===== src/rtl/butterfly_pkg.sv =====
// Shared types and arithmetic helpers for the radix-2 FFT butterfly.
// Operands are packed complex words: real half on top, imaginary below.
package butterfly_pkg;

    localparam int WIDTH   = 36;
    localparam int HALF_W  = WIDTH / 2;
    localparam int TW_FRAC = HALF_W - 1;
    localparam int PROD_W  = 2 * HALF_W + 1;

    typedef struct packed {
        logic signed [HALF_W-1:0] re;
        logic signed [HALF_W-1:0] im;
    } cplx_t;

    localparam logic signed [PROD_W-1:0] SAT_MAX =
        {{(PROD_W-HALF_W+1){1'b0}}, {(HALF_W-1){1'b1}}};
    localparam logic signed [PROD_W-1:0] SAT_MIN =
        {{(PROD_W-HALF_W+1){1'b1}}, {(HALF_W-1){1'b0}}};
    localparam logic signed [PROD_W-1:0] RND_HALF =
        {{(PROD_W-TW_FRAC){1'b0}}, 1'b1, {(TW_FRAC-1){1'b0}}};

    function automatic logic signed [HALF_W-1:0] sat18(
        input logic signed [PROD_W-1:0] x
    );
        logic signed [HALF_W-1:0] r;
        if (x > SAT_MAX) begin
            r = SAT_MAX[HALF_W-1:0];
        end else if (x < SAT_MIN) begin
            r = SAT_MIN[HALF_W-1:0];
        end else begin
            r = x[HALF_W-1:0];
        end
        return r;
    endfunction

    // Half-up: ties go toward +inf, so -0.5 rounds to 0.
    function automatic logic signed [PROD_W-1:0] rnd_shift(
        input logic signed [PROD_W-1:0] x
    );
        logic signed [PROD_W-1:0] t;
        t = x + RND_HALF;
        return t >>> TW_FRAC;
    endfunction

endpackage


===== src/rtl/butterfly_unit_if.sv =====
// Operand/result bundle between the FFT stage and one butterfly lane.
// No backpressure: the producer simply flags each operand set valid.
import butterfly_pkg::*;

interface butterfly_unit_if;

    logic             in_valid;
    logic [WIDTH-1:0] a_in;
    logic [WIDTH-1:0] b_in;
    logic [WIDTH-1:0] twiddle_in;
    logic             out_valid;
    logic [WIDTH-1:0] sum_out;
    logic [WIDTH-1:0] diff_out;

    modport master (
        output in_valid,
        output a_in,
        output b_in,
        output twiddle_in,
        input  out_valid,
        input  sum_out,
        input  diff_out
    );

    modport slave (
        input  in_valid,
        input  a_in,
        input  b_in,
        input  twiddle_in,
        output out_valid,
        output sum_out,
        output diff_out
    );

endinterface


===== src/rtl/butterfly_unit_complex_mult.sv =====
// Registered complex multiply P = W*B with Q1.17 twiddle,
// half-up rounding and 18-bit saturation of each component.
import butterfly_pkg::*;

module complex_mult (
    input  logic  clk,
    input  logic  rst_n,
    input  logic  valid_i,
    input  cplx_t b_i,
    input  cplx_t w_i,
    output logic  valid_o,
    output cplx_t p_o
);

    logic signed [2*HALF_W-1:0] br_x;
    logic signed [2*HALF_W-1:0] bi_x;
    logic signed [2*HALF_W-1:0] wr_x;
    logic signed [2*HALF_W-1:0] wi_x;
    logic signed [2*HALF_W-1:0] p_rr;
    logic signed [2*HALF_W-1:0] p_ii;
    logic signed [2*HALF_W-1:0] p_ri;
    logic signed [2*HALF_W-1:0] p_ir;
    logic signed [PROD_W-1:0]   re_full;
    logic signed [PROD_W-1:0]   im_full;
    cplx_t                      p_d;
    cplx_t                      p_q;
    logic                       valid_q;

    // Operands widened first so each product is a plain 18x18 signed.
    always_comb begin
        br_x    = {{HALF_W{b_i.re[HALF_W-1]}}, b_i.re};
        bi_x    = {{HALF_W{b_i.im[HALF_W-1]}}, b_i.im};
        wr_x    = {{HALF_W{w_i.re[HALF_W-1]}}, w_i.re};
        wi_x    = {{HALF_W{w_i.im[HALF_W-1]}}, w_i.im};
        p_rr    = br_x * wr_x;
        p_ii    = bi_x * wi_x;
        p_ri    = br_x * wi_x;
        p_ir    = bi_x * wr_x;
        re_full = {p_rr[2*HALF_W-1], p_rr}
                - {p_ii[2*HALF_W-1], p_ii};
        im_full = {p_ri[2*HALF_W-1], p_ri}
                + {p_ir[2*HALF_W-1], p_ir};
        p_d.re  = sat18(rnd_shift(re_full));
        p_d.im  = sat18(rnd_shift(im_full));
    end

    always_ff @(posedge clk or negedge rst_n) begin
        if (!rst_n) begin
            valid_q <= 1'b0;
            p_q     <= '0;
        end else begin
            valid_q <= valid_i;
            if (valid_i) begin
                p_q <= p_d;
            end
        end
    end

    assign valid_o = valid_q;
    assign p_o     = p_q;

endmodule


===== src/rtl/butterfly_unit.sv =====
// Radix-2 DIT butterfly lane: sum = A + W*B, diff = A - W*B.
// Three register stages: capture, complex multiply, add/subtract.
import butterfly_pkg::*;

module butterfly_unit (
    input  logic                  clk,
    input  logic                  rst_n,
    butterfly_unit_if.slave       bus
);

    cplx_t                    a1_q;
    cplx_t                    b1_q;
    cplx_t                    w1_q;
    logic                     v1_q;
    cplx_t                    a2_q;
    cplx_t                    p2;
    logic                     v2;
    cplx_t                    sum_d;
    cplx_t                    diff_d;
    cplx_t                    sum_q;
    cplx_t                    diff_q;
    logic                     v3_q;
    logic signed [HALF_W:0]   sr;
    logic signed [HALF_W:0]   si;
    logic signed [HALF_W:0]   dr;
    logic signed [HALF_W:0]   di;

    always_ff @(posedge clk or negedge rst_n) begin
        if (!rst_n) begin
            v1_q <= 1'b0;
            a1_q <= '0;
            b1_q <= '0;
            w1_q <= '0;
        end else begin
            v1_q <= bus.in_valid;
            if (bus.in_valid) begin
                a1_q <= bus.a_in;
                b1_q <= bus.b_in;
                w1_q <= bus.twiddle_in;
            end
        end
    end

    complex_mult u_cmul (
        .clk     (clk),
        .rst_n   (rst_n),
        .valid_i (v1_q),
        .b_i     (b1_q),
        .w_i     (w1_q),
        .valid_o (v2),
        .p_o     (p2)
    );

    // A rides one stage beside the multiplier to stay aligned with P.
    always_ff @(posedge clk or negedge rst_n) begin
        if (!rst_n) begin
            a2_q <= '0;
        end else if (v1_q) begin
            a2_q <= a1_q;
        end
    end

    always_comb begin
        sr        = {a2_q.re[HALF_W-1], a2_q.re}
                  + {p2.re[HALF_W-1], p2.re};
        si        = {a2_q.im[HALF_W-1], a2_q.im}
                  + {p2.im[HALF_W-1], p2.im};
        dr        = {a2_q.re[HALF_W-1], a2_q.re}
                  - {p2.re[HALF_W-1], p2.re};
        di        = {a2_q.im[HALF_W-1], a2_q.im}
                  - {p2.im[HALF_W-1], p2.im};
        sum_d.re  = sat18(PROD_W'(sr));
        sum_d.im  = sat18(PROD_W'(si));
        diff_d.re = sat18(PROD_W'(dr));
        diff_d.im = sat18(PROD_W'(di));
    end

    always_ff @(posedge clk or negedge rst_n) begin
        if (!rst_n) begin
            v3_q   <= 1'b0;
            sum_q  <= '0;
            diff_q <= '0;
        end else begin
            v3_q <= v2;
            if (v2) begin
                sum_q  <= sum_d;
                diff_q <= diff_d;
            end
        end
    end

    assign bus.out_valid = v3_q;
    assign bus.sum_out   = sum_q;
    assign bus.diff_out  = diff_q;

endmodule


===== src/flat_wrapper.sv =====
// flat-port wrapper written by rule: the top's interface ports become plain ports
module butterfly_unit_flat 
  (clk, rst_n, bus_in_valid, bus_a_in, bus_b_in, bus_twiddle_in, bus_out_valid, bus_sum_out, bus_diff_out);
  butterfly_unit_if bus_i ();
  input  logic clk;
  input  logic rst_n;
  input wire logic [$bits(bus_i.in_valid)-1:0] bus_in_valid;
  input wire logic [$bits(bus_i.a_in)-1:0] bus_a_in;
  input wire logic [$bits(bus_i.b_in)-1:0] bus_b_in;
  input wire logic [$bits(bus_i.twiddle_in)-1:0] bus_twiddle_in;
  output wire logic [$bits(bus_i.out_valid)-1:0] bus_out_valid;
  output wire logic [$bits(bus_i.sum_out)-1:0] bus_sum_out;
  output wire logic [$bits(bus_i.diff_out)-1:0] bus_diff_out;
  assign bus_i.in_valid = bus_in_valid;
  assign bus_i.a_in = bus_a_in;
  assign bus_i.b_in = bus_b_in;
  assign bus_i.twiddle_in = bus_twiddle_in;
  assign bus_out_valid = bus_i.out_valid;
  assign bus_sum_out = bus_i.sum_out;
  assign bus_diff_out = bus_i.diff_out;
  butterfly_unit u_core (.clk(clk), .rst_n(rst_n), .bus(bus_i));
endmodule

===== config.mk =====
export PLATFORM = asap7
export DESIGN_NAME = butterfly_unit_flat
export DESIGN_NICKNAME = d
export VERILOG_FILES = /design/src/rtl/butterfly_pkg.sv /design/src/rtl/butterfly_unit_if.sv /design/src/rtl/butterfly_unit_complex_mult.sv /design/src/rtl/butterfly_unit.sv /design/src/flat_wrapper.sv
export SDC_FILE = /design/constraint.sdc
export NUM_CORES = 2
export LEC_CHECK = 0
export BUFFER_PORTS_ARGS = -buffer_cell BUFx2_ASAP7_75t_R
export CAP_MARGIN = 20
export CORE_UTILIZATION = 56
export CORNER = BC
export DETAILED_ROUTE_END_ITERATION = 8
export PLACE_DENSITY = 0.86
export REMOVE_ABC_BUFFERS = 1
export SYNTH_ARGS = -nofsm -noshare
export SYNTH_HDL_FRONTEND = slang
export SYNTH_SLANG_ARGS = --single-unit
export TNS_END_PERCENT = 1

===== constraint.sdc =====
# times in ps, capacitances in fF
create_clock -name clk -period 1245 [get_ports clk]
set_input_delay 186.75 -clock clk [delete_from_list [all_inputs] [get_ports clk]]
set_output_delay 186.75 -clock clk [all_outputs]
set_load 10 [all_outputs]

==> key figures <==
Drt
  – Final Routed Wirelength: around 20000 um
  – Initial DRC count: 1327
  – ANT nets after route: 0
  – M3 wire len: ~10000 um
  – Vias: a little over 60000
  – Post-DR vias/cell: approximately 7
  – First-pass DRT Iterations: 5
  – # DRC: 0
  – M4 WL: 3499 um
  – Wire per inst: approximately 2.3 um
  – DRT M2 WL: approximately 5200 um

Synthesis
  – Dominant cells by area after synthesis: FAx1 (31%), INVx1 (12%), NOR2x1 (11%)
  – Syn avg cell area: around 0.11 um2
  – Synth cell types: between 40 and 50
  – Ys Warns: 1
  – Seq/Total Area, Yosys: between 10% and 20%
  – Post-synth top flop: DFFASRHQNx1
  – Yosys top cell area share: around 31%
  – Post-synth ARST share: between 90% and 100%
  – Synthesis-stage register bit count: approximately 260
  – Top cell type by total area after synthesis: FAx1
  – Synthesized cell area: around 900 um2
  – Cells after Synth: around 8000

STA
  – Worst slew margin: between 10 and 15%
  – Worst-margin pin slew: about 280 ps
  – Max Slew Vio Count: 0
  – Final worst path period share: 85.60%
  – Min cycle time layout: 1066 ps
  – RSZ-0062 raised after global routing: no
  – Hold Vio Cnt, Final: 0
  – Post-Route Setup TNS: 0 ps
  – Setup violators final: 0
  – Fmax: ~940 MHz
  – Skew final: around 9 ps

Final layout
  – Share of cells above drive strength 1: between 20% and 30%
  – Commonest non-fill, non-tap cells in the layout: INVx1 (2413), FAx1 (1330), NOR2x1 (1107)
  – Leading cell type in the layout, fill and taps excluded: INVx1
  – Ant diodes: 0
  – Area Overhead vs Synth: 2.113%
  – Final nets: roughly 9500

Clocking
  – Skew-Pair Late Insertion Delay: 80 ps
  – TritonCTS Buffers: 17
  – Clock slew seen by the registers of the worst setup and hold paths: between 15 and 20 ps
  – CTS tree: done
  – Post-CTS sizing: 0
  – Clk Tree Root Cell: BUFx8
  – H-tree Lvls: 1
  – Post-CTS setup buffer count: 0
  – CTS sink cnt: roughly 260
  – Hold buffers post-CTS: 0
  – Max Root-Sink Buffers: 3

Floorplan
  – Core area: between 1500 and 2000 um2
  – Initial Util: ~56%
  – Die width: 41.83 um
  – FP Rows: around 150
  – Die area: between 1500 and 2000 um2
  – I/O Pins: between 150 and 200
  – Die H: between 40 and 50 um

Critical path
  – CP Capture Type: flop
  – CP Max Fanout: 52
  – Crit path required time: 1304 ps
  – Arrival @ worst endpoint: ~1100 ps
  – Crit path kind: flop to flop
  – Startpoint Class: flop

Global route
  – First-pass GRT wire length: 31360 um
  – GRT Total Usage: 13.79%
  – Vias in the first global route: roughly 61000
  – GRT overflow: 0
  – Pin count of the biggest net entering global routing: between 100 and 150

Place
  – Gpl congestion: 0.6510
  – Post-detail-place hpwl: roughly 16000 um
  – # port buffers: 183

Job
  – Number of max-cap violations: 0

Min path
  – Hold WC Path Type: flop to flop

Run status
  – Outcome: finished, final reports clean
cells in the mapped netlist (19+ instances only):
cell            n
AOI21x1        45
AND3x1         40
OR3x1          93
NAND2x1       127
BUFx2         410
NOR2x1       1107
XOR2x2        186
OAI21x1        69
INVx1        2415
OA211x2        40
OA21x2        176
OR2x2         427
OR4x1          20
FAx1         1330
AND2x2        191
AOI22x1        19
MAJx2         237
XNOR2x2       434
DFFASRHQNx1   255
AO21x1        243
sequential cells by signal, indices dropped and copies added, names as in the netlist:
name / cells
u_core.a2_q: 36
u_core.bus.sum_out: 36
u_core.a1_q: 36
u_core.v1_q: 1
u_core.w1_q: 36
u_core.u_cmul.p_o: 36
u_core.bus.out_valid: 1
u_core.u_cmul.valid_o: 1
u_core.bus.diff_out: 36
u_core.b1_q: 36
worst max-delay path: stages (launching register included):
cell and delay, ps:
DFFASRHQNx1 44, BUFx3 57, NOR2x1 52, FAx1 150
INVx1 48, XNOR2x2 53, FAx1 39, INVx1 17
FAx1 37, INVx1 13, FAx1 32, INVx1 15
FAx1 33, INVx1 14, FAx1 85, XOR2x2 46
NAND2x1 13, OA21x2 22, MAJx2 21, MAJx2 21
MAJx2 20, MAJx2 19, OA21x2 13, XOR2x2 24
AO21x1 87, OAI21x1 25, AOI22x1 14
cells by family after synthesis:
family                   count (synthesis)  share of synthesized area [%]
buffers and inverters                 2853                          15.63
AND/OR/NAND/NOR                       2030                          20.15
adder cells (fa/ha/maj)               1567                          34.05
AO/OA/AOI/OAI                          663                          7.993
XOR/XNOR                               625                          11.29
flip-flops                             255                          10.88
other                                    1                       0.004923
layout make-up:
type	instances	area (um2)
tie	255	11.15
clock inverter	8	1.852
tap	368	10.73
clock buffer	21	5.570
fill	7037	672.3
inverter	2415	105.7
multi-input combinational	4885	653.0
timing repair buffer	277	22.73
sequential	255	96.67
per-stage QoR:
step | hold slack [ps] | cells | setup slack (ps) | cell area (um2) | utilization, %
6_report | 33.49 | 8484 | 179.2 | 907.3 | 57.44
5_1_grt | 36.02 | 8484 | 135.7 | 907.3 | 57.44
4_1_cts | 33.32 | 8484 | 192.9 | 907.3 | 57.44
3_5_place_dp | 39.10 | 8455 | 202.2 | 899.9 | 56.97
3_3_place_gp | 38.85 | 8454 | 226.4 | 899.7 | 56.96
2_1_floorplan | 37.25 | 7810 | 175.5 | 866.4 | -
final timing paths:
check	from	to	cells after the start	slack, ps
setup reg to reg	u_core.b1_q[35]	u_core.u_cmul.p_o[15]	26	179
min in group asynchronous	rst_n	u_core.a2_q[8]	1	132
hold reg to reg	u_core.a1_q[24]	u_core.a2_q[24]	1	33
hold / removal	u_core.a1_q[24]	u_core.a2_q[24]	1	33
setup / recovery	u_core.b1_q[35]	u_core.u_cmul.p_o[15]	26	179
max in group asynchronous	rst_n	u_core.bus.diff_out[23]	2	953
routing by layer:
layer  track usage, %  share of wire (%)
M7                  0                  0
M4              4.576                 18
M6             0.3980               0.42
M5              2.366                3.1
M3              29.53                 52
M2              30.58                 27
Power is not shown: default switching activity piles up to over one toggle a cycle in this logic, so the estimate is an artifact.
